File: src/rtl/des_key_sequencer.sv
// des_key_sequencer
//   Front end of the 3DES datapath. Accepts a {K1,K2,K3} key bundle with
//   mode and direction, reduces each key through PC-1, and presents one
//   56-bit key plus its direction per DES stage to the round-key generator.
//   Stages run in EDE order (3DES) or as a single K1 stage (single DES),
//   advancing on stage_done pulses from the DES core.
//
// Ports
//   clk, rst          rising-edge clock, synchronous active-high reset
//   key_in[0:191]     {K1,K2,K3}, index 0 = DES bit 1
//   mode_3des         1 = three stages, 0 = single DES on K1
//   encrypt_in        requested direction
//   load_valid/ready  bundle handshake; ready only while idle
//   stage_key[0:55]   PC-1 result for current stage (C = [0:27], D = [28:55])
//   stage_is_encrypt  direction of current stage
//   stage_index       current stage 0..2
//   stage_valid       stage outputs valid
//   stage_done        core pulse: current stage finished
//   seq_done          one-cycle pulse after the final stage
//   parity_err        odd-parity failure on a used key, held until next load
module des_key_sequencer (
    input  logic         clk,
    input  logic         rst,
    input  logic [0:191] key_in,
    input  logic         mode_3des,
    input  logic         encrypt_in,
    input  logic         load_valid,
    output logic         load_ready,
    output logic [0:55]  stage_key,
    output logic         stage_is_encrypt,
    output logic [1:0]   stage_index,
    output logic         stage_valid,
    input  logic         stage_done,
    output logic         seq_done,
    output logic         parity_err
);

    typedef enum logic {
        IDLE,
        ACTIVE
    } state_t;

    // PC-1 source positions, stored zero-based (standard table minus one).
    localparam logic [5:0] PC1_IDX [56] = '{
        6'd56, 6'd48, 6'd40, 6'd32, 6'd24, 6'd16, 6'd8,  6'd0,
        6'd57, 6'd49, 6'd41, 6'd33, 6'd25, 6'd17, 6'd9,  6'd1,
        6'd58, 6'd50, 6'd42, 6'd34, 6'd26, 6'd18, 6'd10, 6'd2,
        6'd59, 6'd51, 6'd43, 6'd35,
        6'd62, 6'd54, 6'd46, 6'd38, 6'd30, 6'd22, 6'd14, 6'd6,
        6'd61, 6'd53, 6'd45, 6'd37, 6'd29, 6'd21, 6'd13, 6'd5,
        6'd60, 6'd52, 6'd44, 6'd36, 6'd28, 6'd20, 6'd12, 6'd4,
        6'd27, 6'd19, 6'd11, 6'd3
    };

    function automatic logic [0:55] pc1(input logic [0:63] k);
        logic [0:55] r;
        r = '0;
        for (int unsigned j = 0; j < 56; j++) begin
            r[j[5:0]] = k[PC1_IDX[j[5:0]]];
        end
        return r;
    endfunction

    // Every byte must carry an odd number of ones.
    function automatic logic parity_ok(input logic [0:63] k);
        return (^k[0:7])   & (^k[8:15])  & (^k[16:23]) & (^k[24:31]) &
               (^k[32:39]) & (^k[40:47]) & (^k[48:55]) & (^k[56:63]);
    endfunction

    // Key slot for a stage: 0 = K1, 1 = K2, 2 = K3.
    // Decrypt walks the bundle in reverse (K3, K2, K1).
    function automatic logic [1:0] key_sel(input logic [1:0] idx, input logic m, input logic e);
        logic [1:0] s;
        if (!m) begin
            s = 2'd0;
        end else begin
            case (idx)
                2'd0:    s = e ? 2'd0 : 2'd2;
                2'd1:    s = 2'd1;
                default: s = e ? 2'd2 : 2'd0;
            endcase
        end
        return s;
    endfunction

    // EDE: the middle stage runs opposite to the requested direction.
    function automatic logic stage_dir(input logic [1:0] idx, input logic m, input logic e);
        return (m && idx == 2'd1) ? !e : e;
    endfunction

    function automatic logic [0:55] pick(input logic [1:0] s, input logic [0:55] a,
                                         input logic [0:55] b, input logic [0:55] c);
        logic [0:55] r;
        case (s)
            2'd0:    r = a;
            2'd1:    r = b;
            default: r = c;
        endcase
        return r;
    endfunction

    state_t      state_q, state_d;
    logic [0:55] k1_q, k1_d, k2_q, k2_d, k3_q, k3_d;
    logic        mode_q, mode_d;
    logic        enc_q, enc_d;
    logic        load_ready_q, load_ready_d;
    logic [0:55] stage_key_q, stage_key_d;
    logic        stage_is_encrypt_q, stage_is_encrypt_d;
    logic [1:0]  stage_index_q, stage_index_d;
    logic        stage_valid_q, stage_valid_d;
    logic        seq_done_q, seq_done_d;
    logic        parity_err_q, parity_err_d;

    logic [0:55] pc1_in1, pc1_in2, pc1_in3;
    logic [1:0]  next_index;
    logic        last_stage;

    always_comb begin
        pc1_in1 = pc1(key_in[0:63]);
        pc1_in2 = pc1(key_in[64:127]);
        pc1_in3 = pc1(key_in[128:191]);
    end

    always_comb begin
        state_d            = state_q;
        k1_d               = k1_q;
        k2_d               = k2_q;
        k3_d               = k3_q;
        mode_d             = mode_q;
        enc_d              = enc_q;
        load_ready_d       = load_ready_q;
        stage_key_d        = stage_key_q;
        stage_is_encrypt_d = stage_is_encrypt_q;
        stage_index_d      = stage_index_q;
        stage_valid_d      = stage_valid_q;
        seq_done_d         = 1'b0;
        parity_err_d       = parity_err_q;
        next_index         = stage_index_q + 2'd1;
        last_stage         = mode_q ? (stage_index_q == 2'd2) : 1'b1;

        case (state_q)
            IDLE: begin
                if (load_valid) begin
                    state_d            = ACTIVE;
                    k1_d               = pc1_in1;
                    k2_d               = pc1_in2;
                    k3_d               = pc1_in3;
                    mode_d             = mode_3des;
                    enc_d              = encrypt_in;
                    load_ready_d       = 1'b0;
                    stage_valid_d      = 1'b1;
                    stage_index_d      = 2'd0;
                    // Stage 0 comes straight from the input so it is
                    // presented the cycle after accept.
                    stage_key_d        = pick(key_sel(2'd0, mode_3des, encrypt_in),
                                              pc1_in1, pc1_in2, pc1_in3);
                    stage_is_encrypt_d = stage_dir(2'd0, mode_3des, encrypt_in);
                    parity_err_d       = mode_3des
                        ? !(parity_ok(key_in[0:63]) & parity_ok(key_in[64:127]) &
                            parity_ok(key_in[128:191]))
                        : !parity_ok(key_in[0:63]);
                end
            end
            ACTIVE: begin
                if (stage_done) begin
                    if (last_stage) begin
                        state_d            = IDLE;
                        load_ready_d       = 1'b1;
                        stage_valid_d      = 1'b0;
                        seq_done_d         = 1'b1;
                        stage_key_d        = '0;
                        stage_is_encrypt_d = 1'b0;
                        stage_index_d      = 2'd0;
                    end else begin
                        stage_index_d      = next_index;
                        stage_key_d        = pick(key_sel(next_index, mode_q, enc_q),
                                                  k1_q, k2_q, k3_q);
                        stage_is_encrypt_d = stage_dir(next_index, mode_q, enc_q);
                    end
                end
            end
            default: state_d = IDLE;
        endcase
    end

    always_ff @(posedge clk) begin
        if (rst) begin
            state_q            <= IDLE;
            k1_q               <= '0;
            k2_q               <= '0;
            k3_q               <= '0;
            mode_q             <= 1'b0;
            enc_q              <= 1'b0;
            load_ready_q       <= 1'b1;
            stage_key_q        <= '0;
            stage_is_encrypt_q <= 1'b0;
            stage_index_q      <= 2'd0;
            stage_valid_q      <= 1'b0;
            seq_done_q         <= 1'b0;
            parity_err_q       <= 1'b0;
        end else begin
            state_q            <= state_d;
            k1_q               <= k1_d;
            k2_q               <= k2_d;
            k3_q               <= k3_d;
            mode_q             <= mode_d;
            enc_q              <= enc_d;
            load_ready_q       <= load_ready_d;
            stage_key_q        <= stage_key_d;
            stage_is_encrypt_q <= stage_is_encrypt_d;
            stage_index_q      <= stage_index_d;
            stage_valid_q      <= stage_valid_d;
            seq_done_q         <= seq_done_d;
            parity_err_q       <= parity_err_d;
        end
    end

    assign load_ready       = load_ready_q;
    assign stage_key        = stage_key_q;
    assign stage_is_encrypt = stage_is_encrypt_q;
    assign stage_index      = stage_index_q;
    assign stage_valid      = stage_valid_q;
    assign seq_done         = seq_done_q;
    assign parity_err       = parity_err_q;

endmodule

File: config.mk
export PLATFORM = asap7
export DESIGN_NAME = des_key_sequencer
export DESIGN_NICKNAME = d
export VERILOG_FILES = /design/src/rtl/des_key_sequencer.sv
export SDC_FILE = /design/constraint.sdc
export NUM_CORES = 1
export LEC_CHECK = 0
export BUFFER_PORTS_ARGS = -buffer_cell BUFx4_ASAP7_75t_R
export CORE_AREA = 1 1 21.5 21.7
export CORNER = TC
export DETAILED_ROUTE_END_ITERATION = 8
export DIE_AREA = 0 0 22.5 22.7
export PLACE_DENSITY = 0.78
export SLEW_MARGIN = 30
export SYNTH_ARGS = -nofsm -noshare
export SYNTH_HDL_FRONTEND = slang
export SYNTH_SLANG_ARGS = --single-unit
File: constraint.sdc
# times in ps, capacitances in fF
create_clock -name clk -period 860 [get_ports clk]
set_input_delay 43 -clock clk [delete_from_list [all_inputs] [get_ports clk]]
set_output_delay 43 -clock clk [all_outputs]
set_load 10 [all_outputs]
==> flow_summary.rst, run 1 <==
.. list-table::
   :header-rows: 1

   * - Metric
     - Value
   * - Sequential cell fraction of total power
     - ~38%
   * - Hold Path End
     - seq_done
   * - Clock latency on the worst-skew pair
     - about 100 ps
   * - Crit path capture type
     - flip-flop
   * - Syn. warnings
     - 1
   * - Final-layout setup total negative slack
     - 0 ps
   * - RSZ-0062 raised after global routing
     - no
   * - Die Y
     - roughly 23 microns
   * - Number of antenna cells inserted
     - 0
   * - Worst r2r path cells
     - 6
   * - Slew at the pin with the worst max-slew slack
     - approximately 220 ps
   * - Post-CTS setup repair buffer count
     - 0
   * - Area Growth Syn to Fin
     - 32.5%
   * - Max Clock Freq
     - about 2.3 GHz
   * - Status
     - complete, no violations
   * - R2r setup slk
     - between 400 and 500 ps
   * - Number of hold-slack violations in the final timing report
     - 0
   * - Routed wirelength normalized by instance count
     - around 2.9 microns
   * - Mean instance size in the synthesized netlist
     - 0.142 sq um
   * - HPWL after DPL
     - 3.67 mm
   * - Switching component of the power
     - roughly 0.29 mW
   * - Routed vias/inst
     - roughly 8.0
   * - Area enclosed by the die boundary
     - around 510 sq um
   * - Min-delay src
     - stage_done
   * - Nets
     - between 2000 and 2500
   * - Worst hold stages
     - 4
   * - Final critical-path required period
     - about 440 ps
   * - Global routing usage summed across all routing layers
     - between 10% and 20%
   * - Number of remaining DRC errors
     - 0
   * - TritonCTS clock tree
     - built
   * - Vias
     - 16100
   * - Drt first-iter violations
     - about 460
   * - Number of global-route vias before repair
     - ~14000
   * - TritonCTS buffer count
     - 30
   * - Buffers on Ports
     - 260
   * - Launching element type of the critical path
     - flip-flop
   * - Worst r2r dst
     - stage_key[17]
   * - Netlist area before placement
     - between 150 and 200 sq um
   * - Hold/Removal Path Class
     - in2reg
   * - Leakage
     - between 200 and 250 nW
   * - Max VDD drop
     - between 0.001 and 0.0015 V
   * - Clock slew at the register clock pins of the worst setup and hold paths
     - around 16 ps
   * - Power density over the cells
     - between 4000 and 5000 nW/um^2
   * - Cells after Synth
     - between 1000 and 1500
   * - Std-Cell Core Area
     - 420 sq um
   * - Die width
     - approximately 23 microns
   * - Overflow left after global routing
     - 0
   * - Worst r2r src
     - state_q
   * - Share of cells above drive strength 1
     - between 60% and 70%
   * - Pin count of the biggest net entering global routing
     - approximately 130
   * - # setup viols final
     - 0
   * - Final design instance area without fill
     - around 250 sq um
   * - Post-synth net total
     - between 1500 and 2000
   * - MaxCap Viol Count
     - 0
   * - Proportion of power drawn by the clock network
     - between 30% and 40%
   * - Wire length of the first global-routing pass
     - about 8.4 mm
   * - Number of nets still failing antenna checks after routing
     - 0
   * - Proportion of synthesized chip area in sequential cells
     - roughly 37%
   * - Number of top-level pins
     - 261
   * - Clock root buffer master
     - BUFx4
   * - Most used cells in the layout excluding fill and tap cells
     - 347 x BUFx2, 263 x BUFx4, 233 x DFFHQNx1, 228 x OA211x2, 177 x NAND2x1
   * - Required time worst endpoint
     - approximately 950 ps
   * - Logic pwr share
     - a little under a third
   * - Clock net sink count
     - approximately 230
   * - Type of the setup path with the least slack
     - reg2reg
   * - Top fanout value on the critical path
     - 58
   * - Standard-cell row count
     - 76
   * - Global placer's final weighted congestion
     - about 0.60
   * - Proportion of total power due to net switching
     - 28.9%
   * - Detailed Routing Iterations Pass 1
     - 5
   * - Placed cell count
     - 1613
   * - Crit path arrival time
     - about 530 ps
   * - Initial core utilization
     - between 40 and 50%
   * - Yosys reg bits
     - ~230
   * - Cell type contributing the most total cell area after synthesis
     - DFFHQNx1
   * - Post-cts repair resize count
     - 0
   * - Worst-case clock skew
     - 7.57 ps
   * - Startpoint of the worst setup timing path
     - state_q
   * - H-tree depth
     - 1
   * - CTS Hold Bufs
     - approximately 340
   * - Max_slew headroom
     - ~31%
   * - Period Utilization, post-route
     - 50.9%
   * - Wire length reported by the detailed router
     - about 5.8 mm
   * - Leading post-synthesis cells by cell area
     - DFFHQNx1 37%, OA211x2 14%, XNOR2x2 14%
   * - P_int
     - 0.711 mW
   * - Most common cell after layout, fill and taps aside
     - BUFx2
   * - Cell Count, Final, Fillers Out
     - between 2000 and 2500
   * - Placed standard-cell area
     - ~210 sq um
   * - Distinct cell type count after synthesis
     - 27
   * - Bufs on Longest Clock Path
     - 3
   * - Final max-slew violation count
     - 0
   * - Proportion of netlist area held by the largest area contributor
     - a little under two fifths
[worst max-delay path by stage]
stage / end / slack, ps / cells after the start
floorplan: stage_key[10] / 546 / 8
global placement: stage_key[21] / 443 / 6
detailed placement: stage_key[52] / 439 / 6
CTS: stage_key[17] / 437 / 6
global route: stage_key[17] / 419 / 6
finish: stage_key[17] / 422 / 6
[cells by family (layout without fill, tap and decap cells)]
kind of cell	Yosys count	count (layout)	share of synthesized area [%]
XOR/XNOR	168	168	14.5
flip-flops	234	234	36.7
buffers and inverters	192	755	6.84
AND/OR/NAND/NOR	250	250	11.9
AO/OA/AOI/OAI	464	464	30.0
[cells in the mapped netlist]
master    count
NOR2x1        2
AO211x2       1
OR3x1         2
OA21x2        3
DFFHQNx1    234
NAND3x1       1
AOI21x1       2
NAND2x1     177
OR2x2         1
XNOR2x2     160
AND2x2        3
OAI21x1      57
OA22x2       56
OA211x2     228
INVx2         2
BUFx2       110
BUFx3         4
XNOR2x1       1
AO22x1        1
XOR2x2        7
OR4x1         8
AO221x1      57
BUFx6f        6
AO21x1       59
AND3x1       56
BUFx4f        4
INVx1        66
[metrics by stage]
stage	utilization (%)	power (mW)	hold slack [ps]	worst slack (ps)
2_1_floorplan	-	0.595	61.7	546
4_1_cts	57.8	0.993	-18.7	437
3_3_place_gp	49.7	0.662	69.5	443
5_1_grt	58.6	1.02	1.13	419
6_report	58.6	1.00	5.66	422
3_5_place_dp	49.9	0.664	70.2	439
[power groups by stage]
stage	combinational, mW	clock [mW]	sequential [mW]
6_report	0.312	0.312	0.377
5_1_grt	0.321	0.322	0.379
4_1_cts	0.305	0.311	0.377
3_5_place_dp	0.277	0	0.387
3_3_place_gp	0.275	0	0.387
2_1_floorplan	0.210	0	0.385
[registers in the layout, summed over array words and instances, names as in the netlist]
name / cells
state_q: 1
parity_err: 1
stage_index: 2
mode_q: 1
stage_key: 56
k3_q: 56
seq_done: 1
enc_q: 1
stage_valid: 1
k2_q: 56
load_ready: 1
k1_q: 56
stage_is_encrypt: 1
[layout make-up]
type,count,area [sq um]
clock buffer,53,8.47
fill,1835,174
multi-input combinational,882,105
sequential,234,68.2
tap,152,4.43
clock inverter,2,0.394
timing repair buffer,632,56.7
inverter,68,3.08
[metal layers]
layer | part of all wire (%) | up-vias | routed length (microns) | track usage (%)
M1 | - | 5770 | - | -
M2 | 33 | 8517 | 1940 | 30.4
M3 | 47 | 1601 | 2740 | 26.7
M4 | 15 | 258 | 843 | 3.86
M5 | 4.7 | 0 | 275 | 3.65
M6 | 0 | 0 | 0 | 0
M7 | 0 | - | 0 | 0
[critical path: stages, from the launching register on]
cell,delay (ps)
DFFHQNx2,59
BUFx3,71
INVx1,44
NAND2x1,39
AND2x2,107
AO221x1,51
OA211x2,28
Note: power is estimated with default switching activity, not from simulation.
==> run 2: changes to the inputs <==
==> constraint.sdc (replaced) <==
# times in ps, capacitances in fF
create_clock -name clk -period 420 [get_ports clk]
set_input_delay 21 -clock clk [delete_from_list [all_inputs] [get_ports clk]]
set_output_delay 21 -clock clk [all_outputs]
set_load 10 [all_outputs]
==> run 2 against run 1 <==
Wire length up 6.9%. Global-route usage hardly changed. Register-to-register slack lost 340 ps. Cell count rose by 8.7%. Critical endpoint is now stage_key[22].
==> flow_summary.rst, run 2 (same netlist as run 1, synthesis figures left out) <==
.. list-table::
   :header-rows: 1

   * - Metric
     - Value
   * - Crit path capture type
     - flip-flop
   * - Overflow left after global routing
     - 0
   * - Cell family with the largest share of critical-path delay
     - compound AO/OA/AOI/OAI gates
   * - M3 GRT Util
     - 27.3%
   * - # setup viols final
     - 0
   * - Standard-cell row count
     - 76
   * - Number of antenna cells inserted
     - 0
   * - Cell Count, Final, Fillers Out
     - 2200
   * - Period Utilization, post-route
     - 81.3%
   * - Final max-slew violation count
     - 0
   * - Buffers on Ports
     - between 200 and 300
   * - H-tree depth
     - 1
   * - Share of cells above drive strength 1
     - about two thirds
   * - RSZ-0062 raised after global routing
     - no
   * - Min-delay src
     - key_in[78]
   * - Clock net sink count
     - about 230
   * - Number of top-level pins
     - ~260
   * - Number of nets still failing antenna checks after routing
     - 0
   * - Clock latency on the worst-skew pair
     - slightly above 100 ps
   * - Worst-case clock skew
     - 6.62 ps
   * - Post-CTS setup repair buffer count
     - 0
   * - Number of global-route vias before repair
     - roughly 15000
   * - Most crowded layer after global routing
     - M2
   * - Vias
     - ~17000
   * - Number of remaining DRC errors
     - 0
   * - Global placer's final weighted congestion
     - around 0.62
   * - Area Growth Syn to Fin
     - 38.1%
   * - Pin count of the biggest net entering global routing
     - 110
   * - Area of the multi-input gates
     - between 100 and 150 sq um
   * - Worst r2r src
     - stage_index[0]
   * - Placed cell count
     - 1628
   * - Max_slew headroom
     - a little under a quarter
   * - Global routing M2 resource utilization
     - between 20 and 30%
   * - Final design instance area without fill
     - ~260 sq um
   * - Nets
     - 2224
   * - Top fanout value on the critical path
     - 36
   * - TritonCTS clock tree
     - built
   * - Max VDD drop
     - between 0.003 and 0.004 V
   * - MaxCap Viol Count
     - 0
   * - Die Y
     - between 20 and 25 microns
   * - Most common cell after layout, fill and taps aside
     - BUFx2
   * - Buffer and inverter count on the worst path
     - 1
   * - Worst r2r path cells
     - 7
   * - Launching element type of the critical path
     - flip-flop
   * - Share of the core filled with cells in the final layout
     - around three fifths
   * - Worst-path cell with the longest stage delay
     - DFFHQNx1
   * - TritonCTS buffer count
     - 29
   * - Startpoint of the worst setup timing path
     - stage_index[0]
   * - Initial core utilization
     - 44.2%
   * - Clock slew at the register clock pins of the worst setup and hold paths
     - roughly 17 ps
   * - Routed vias/inst
     - around 8
   * - Register area
     - between 60 and 70 sq um
   * - Type of the setup path with the least slack
     - reg2reg
   * - Wire length reported by the detailed router
     - 6.20 mm
   * - Die width
     - 22.5 microns
   * - Hold/Removal Path Class
     - in2reg
   * - Final setup slack of the worst path
     - 78.5 ps
   * - Number of hold-slack violations in the final timing report
     - 0
   * - Global routing usage summed across all routing layers
     - 13.3%
   * - Max Clock Freq
     - approximately 3 GHz
   * - Sequence of cells on the critical path
     - XNOR2x1 -> AO211x2 -> BUFx3 -> OA22x2 -> OAI21x1 -> AO221x1 -> OA211x2
   * - Area enclosed by the die boundary
     - a little over 500 sq um
   * - Overall power of the completed layout
     - roughly 2.1 mW
   * - Worst hold stages
     - 5
   * - Final worst hold slack
     - between 10 and 15 ps
   * - Detailed Routing Iterations Pass 1
     - 7
   * - Leakage
     - roughly 230 nW
   * - Bufs on Longest Clock Path
     - 3
   * - Slew at the pin with the worst max-slew slack
     - ~240 ps
   * - Required time worst endpoint
     - about 500 ps
   * - Worst path depth
     - 7
   * - Most used cells in the layout excluding fill and tap cells
     - 526 x BUFx2, 263 x BUFx4, 233 x DFFHQNx1, 228 x OA211x2, 177 x NAND2x1
   * - Drt first-iter violations
     - approximately 430
   * - Filler cell count
     - roughly 1800
   * - Final-layout setup total negative slack
     - 0 ps
   * - Status
     - complete, no violations
   * - HPWL after DPL
     - ~3.8 mm
   * - Routed wirelength normalized by instance count
     - ~2.8 microns
   * - Crit path arrival time
     - between 400 and 500 ps
   * - Power density over the cells
     - 8030 nW/um^2
   * - Clock root buffer master
     - BUFx4
   * - Std-Cell Core Area
     - 420 sq um
   * - M4 usage in global routing
     - 4.50%
   * - Maximum cell stage delay along the critical path
     - approximately 74 ps
   * - Final critical-path required period
     - 342 ps
   * - Pre-CTS setup slack
     - between 90 and 100 ps
   * - Placed standard-cell area
     - approximately 210 sq um
   * - Wire length of the first global-routing pass
     - between 8 and 9 mm
-- run 2: layout make-up --
class,instances,area share (%)
clock buffers,52,3.13
repair buffers,811,26.5
flip-flops and latches,234,26.6
well taps,152,1.73
inverters,68,1.20
multi-input cells,882,40.8
clock inverters,1,0.0284
-- run 2: worst paths after layout --
kind | slack, ps | to
max | 78 | stage_key[22]
min | 11 | k2_q[34]
max reg2reg | 78 | stage_key[22]
min reg2reg | 72 | load_ready
-- run 2: what timing repair did --
| item | in CTS | in global routing |
|---|---|---|
| hold buffers | 338 | 181 |
| endpoints found under the hold margin | 203 | 78 |
| resized for setup | 0 | 0 |
-- run 2: tightest hold or removal path, cell delays in order --
cell and delay (ps):
BUFx2 15, BUFx4 25, BUFx2 19, OA211x2 29, BUFx2 18
-- run 2: per-layer routing --
| layer | vias up | wire length [microns] |
|---|---|---|
| M1 | 6125 | - |
| M2 | 9063 | 1980 |
| M3 | 1739 | 3040 |
| M4 | 273 | 891 |
| M5 | 6 | 277 |
| M6 | 6 | 1 |
| M7 | - | 11 |
-- run 2: where the power goes --
part           leakage, nW  switching [mW]  internal (mW)  total, mW
registers             53.0          0.0382          0.736      0.774
logic                  164           0.311          0.365      0.677
clock network         10.8           0.254          0.357      0.611
total                  228           0.603           1.46       2.06
==> run 3: changes to the inputs <==
--- a/config.mk
+++ b/config.mk
@@ -10,7 +10,7 @@
 export CORNER = TC
 export DETAILED_ROUTE_END_ITERATION = 8
 export DIE_AREA = 0 0 22.5 22.7
-export PLACE_DENSITY = 0.78
+export PLACE_DENSITY = 0.81
 export SLEW_MARGIN = 30
 export SYNTH_ARGS = -nofsm -noshare
 export SYNTH_HDL_FRONTEND = slang
==> constraint.sdc (replaced) <==
# times in ps, capacitances in fF
create_clock -name clk -period 290 [get_ports clk]
set_input_delay 14.5 -clock clk [delete_from_list [all_inputs] [get_ports clk]]
set_output_delay 14.5 -clock clk [all_outputs]
set_load 10 [all_outputs]
==> run 3 against run 2 <==
The run now ends with negative setup slack unresolved. Combinational power grew 51%. Sequential cell count unchanged. Global-route usage increased by 0.27 points. Critical endpoint is now stage_key[25]. Highest routed layer unchanged.
==> flow_summary.rst, run 3 (same netlist as run 1, synthesis figures left out) <==
.. list-table::
   :header-rows: 1

   * - Metric
     - Value
   * - TritonCTS clock tree
     - built
   * - R2r setup slk
     - -33 ps
   * - Pin count of the biggest net entering global routing
     - 80
   * - H-tree depth
     - 1
   * - Maximum cell stage delay along the critical path
     - slightly below 80 ps
   * - Violations in the final reports
     - negative setup slack
   * - Worst r2r dst
     - stage_key[25]
   * - HPWL after DPL
     - a little under 4 mm
   * - Nets
     - 2266
   * - Final setup slack of the worst path
     - -32.5 ps
   * - Required time worst endpoint
     - between 300 and 400 ps
   * - Number of top-level pins
     - roughly 260
   * - Buffers on Ports
     - 260
   * - Number of antenna cells inserted
     - 0
   * - Number of hold-slack violations in the final timing report
     - 0
   * - Type of the setup path with the least slack
     - reg2reg
   * - Max_slew headroom
     - a little over half
   * - Routed wirelength normalized by instance count
     - around 2.8 microns
   * - Sequence of cells on the critical path
     - XNOR2x1 -> AO211x2 -> BUFx12f -> OA22x2 -> OAI21x1 -> AO221x1 -> OA211x2
   * - Hold/Removal Path Class
     - in2reg
   * - Wire length of the first global-routing pass
     - 8.61 mm
   * - Area Growth Syn to Fin
     - 41.3%
   * - Global routing usage summed across all routing layers
     - 13.6%
   * - Worst-case clock skew
     - 7.86 ps
   * - Final critical-path required period
     - roughly 320 ps
   * - Leakage
     - ~240 nW
   * - Die width
     - 22.5 microns
   * - Area of the multi-input gates
     - about 100 sq um
   * - M4 Wirelength
     - 972 microns
   * - MaxCap Viol Count
     - 0
   * - M3 routed WL
     - 3.12 mm
   * - Max Clock Freq
     - about 3.1 GHz
   * - Most common cell after layout, fill and taps aside
     - BUFx2
   * - Drt first-iter violations
     - 512
   * - Hold Path End
     - k2_q[37]
   * - Worst hold stages
     - 5
   * - Crit path capture type
     - flip-flop
   * - Initial core utilization
     - between 40% and 50%
   * - Bufs on Longest Clock Path
     - 3
   * - TritonCTS buffer count
     - 29
   * - Die Y
     - between 20 and 25 microns
   * - Number of nets still failing antenna checks after routing
     - 0
   * - Cell Count, Final, Fillers Out
     - 2241
   * - Most used cells in the layout excluding fill and tap cells
     - 536 x BUFx2, 263 x BUFx4, 232 x DFFHQNx1, 228 x OA211x2, 176 x NAND2x1
   * - Final max-slew violation count
     - 0
   * - Max VDD drop
     - roughly 0.0045 V
   * - Detailed Routing Iterations Pass 1
     - 5
   * - Std-Cell Core Area
     - between 400 and 500 sq um
   * - Number of remaining DRC errors
     - 0
   * - Slew at the pin with the worst max-slew slack
     - 148 ps
   * - Clock latency on the worst-skew pair
     - 103 ps
   * - Top fanout value on the critical path
     - 35
   * - RSZ-0062 raised after global routing
     - yes
   * - Power density over the cells
     - 11400 nW/um^2
   * - Overall power of the completed layout
     - ~3 mW
   * - Placed cell count
     - approximately 1600
   * - Worst r2r path cells
     - 7
   * - Status
     - finished with violations
   * - Launching element type of the critical path
     - flip-flop
   * - Period Utilization, post-route
     - 111%
   * - Vias
     - 17700
   * - Number of global-route vias before repair
     - 15200
   * - # setup viols final
     - 62
   * - Clock net sink count
     - 234
   * - Standard-cell row count
     - between 70 and 80
   * - Worst-path cell with the longest stage delay
     - DFFHQNx2
   * - Global placer's final weighted congestion
     - 0.634
   * - Overflow left after global routing
     - 0
   * - M2 layer wirelength in the final routing
     - about 2.0 mm
   * - Final-layout setup total negative slack
     - -1245 ps
   * - Worst r2r src
     - stage_index[0]
   * - Clock slew at the register clock pins of the worst setup and hold paths
     - 16 ps
   * - Wire length reported by the detailed router
     - between 6 and 7 mm
   * - Crit path arrival time
     - 408 ps
   * - Filler cell count
     - approximately 1700
   * - Clock root buffer master
     - BUFx4
   * - Min-delay src
     - key_in[117]
   * - Routed vias/inst
     - 7.89
   * - Startpoint of the worst setup timing path
     - stage_index[0]
   * - Area enclosed by the die boundary
     - approximately 510 sq um
   * - Share of cells above drive strength 1
     - approximately 66%
   * - Register area
     - roughly 68 sq um
==> run 3: critical path: cells and delay by family (launching register included) <==
| family | cells | cell delay, ps |
|---|---|---|
| compound gates | 5 | 146 |
| flops | 1 | 78 |
| xor+xnor | 1 | 33 |
| buf+inv | 1 | 25 |
==> run 3: stage by stage <==
stage          cell area (sq um)  hold slack, ps  setup slack [ps]  util [%]
2_1_floorplan                186            33.2             -1.29         -
3_3_place_gp                 214            44.6             -20.7      50.8
3_5_place_dp                 214            45.2             -25.0      50.8
4_1_cts                      248           -48.2             -15.4      59.0
5_1_grt                      263           0.554             -38.4      62.5
6_report                     263            5.57             -32.5      62.5
==> run 3: cell type report <==
| class | count | share of cell area [%] |
|---|---|---|
| Clock buffer | 50 | 2.92 |
| Timing Repair Buffer | 853 | 28.2 |
| Multi-Input combinational cell | 882 | 39.9 |
| Clock inverter | 2 | 0.0555 |
| Inverter | 68 | 1.19 |
| Tap cell | 152 | 1.69 |
| Sequential cell | 234 | 26.0 |
==> run 3: worst max-delay path by stage <==
stage | end | slack (ps)
after global routing | stage_key[22] | -38
after detailed placement | stage_key[4] | -25
after floorplan | stage_key[10] | -1
after global placement | stage_key[6] | -21
after CTS | stage_key[15] | -15
final | stage_key[25] | -33
==> run 3: repair_timing <==
item / in CTS / in global routing
setup endpoints to repair: 52 / 59
pin swaps: 3 / 6
endpoints found under the hold margin: 233 / 95
resized for setup: 10 / 13
cloned: 1 / 1
setup buffers: 7 / 2
hold buffers: 342 / 190
==> run 3: routing by layer <==
layer	part of all wire, %	vias to the layer above	track usage [%]
M7	0.13	-	0.178
M6	0.031	2	0
M2	31	9270	29.9
M4	15	292	4.07
M3	49	1894	27.7
M5	4.8	6	4.26
M1	-	6208	-
==> run 3: power by group <==
group          switching (mW)  total (mW)  internal, mW
sequential             0.0563        1.12          1.07
clock                   0.364       0.854         0.491
combinational           0.461        1.02         0.554
total                   0.881        2.99          2.11
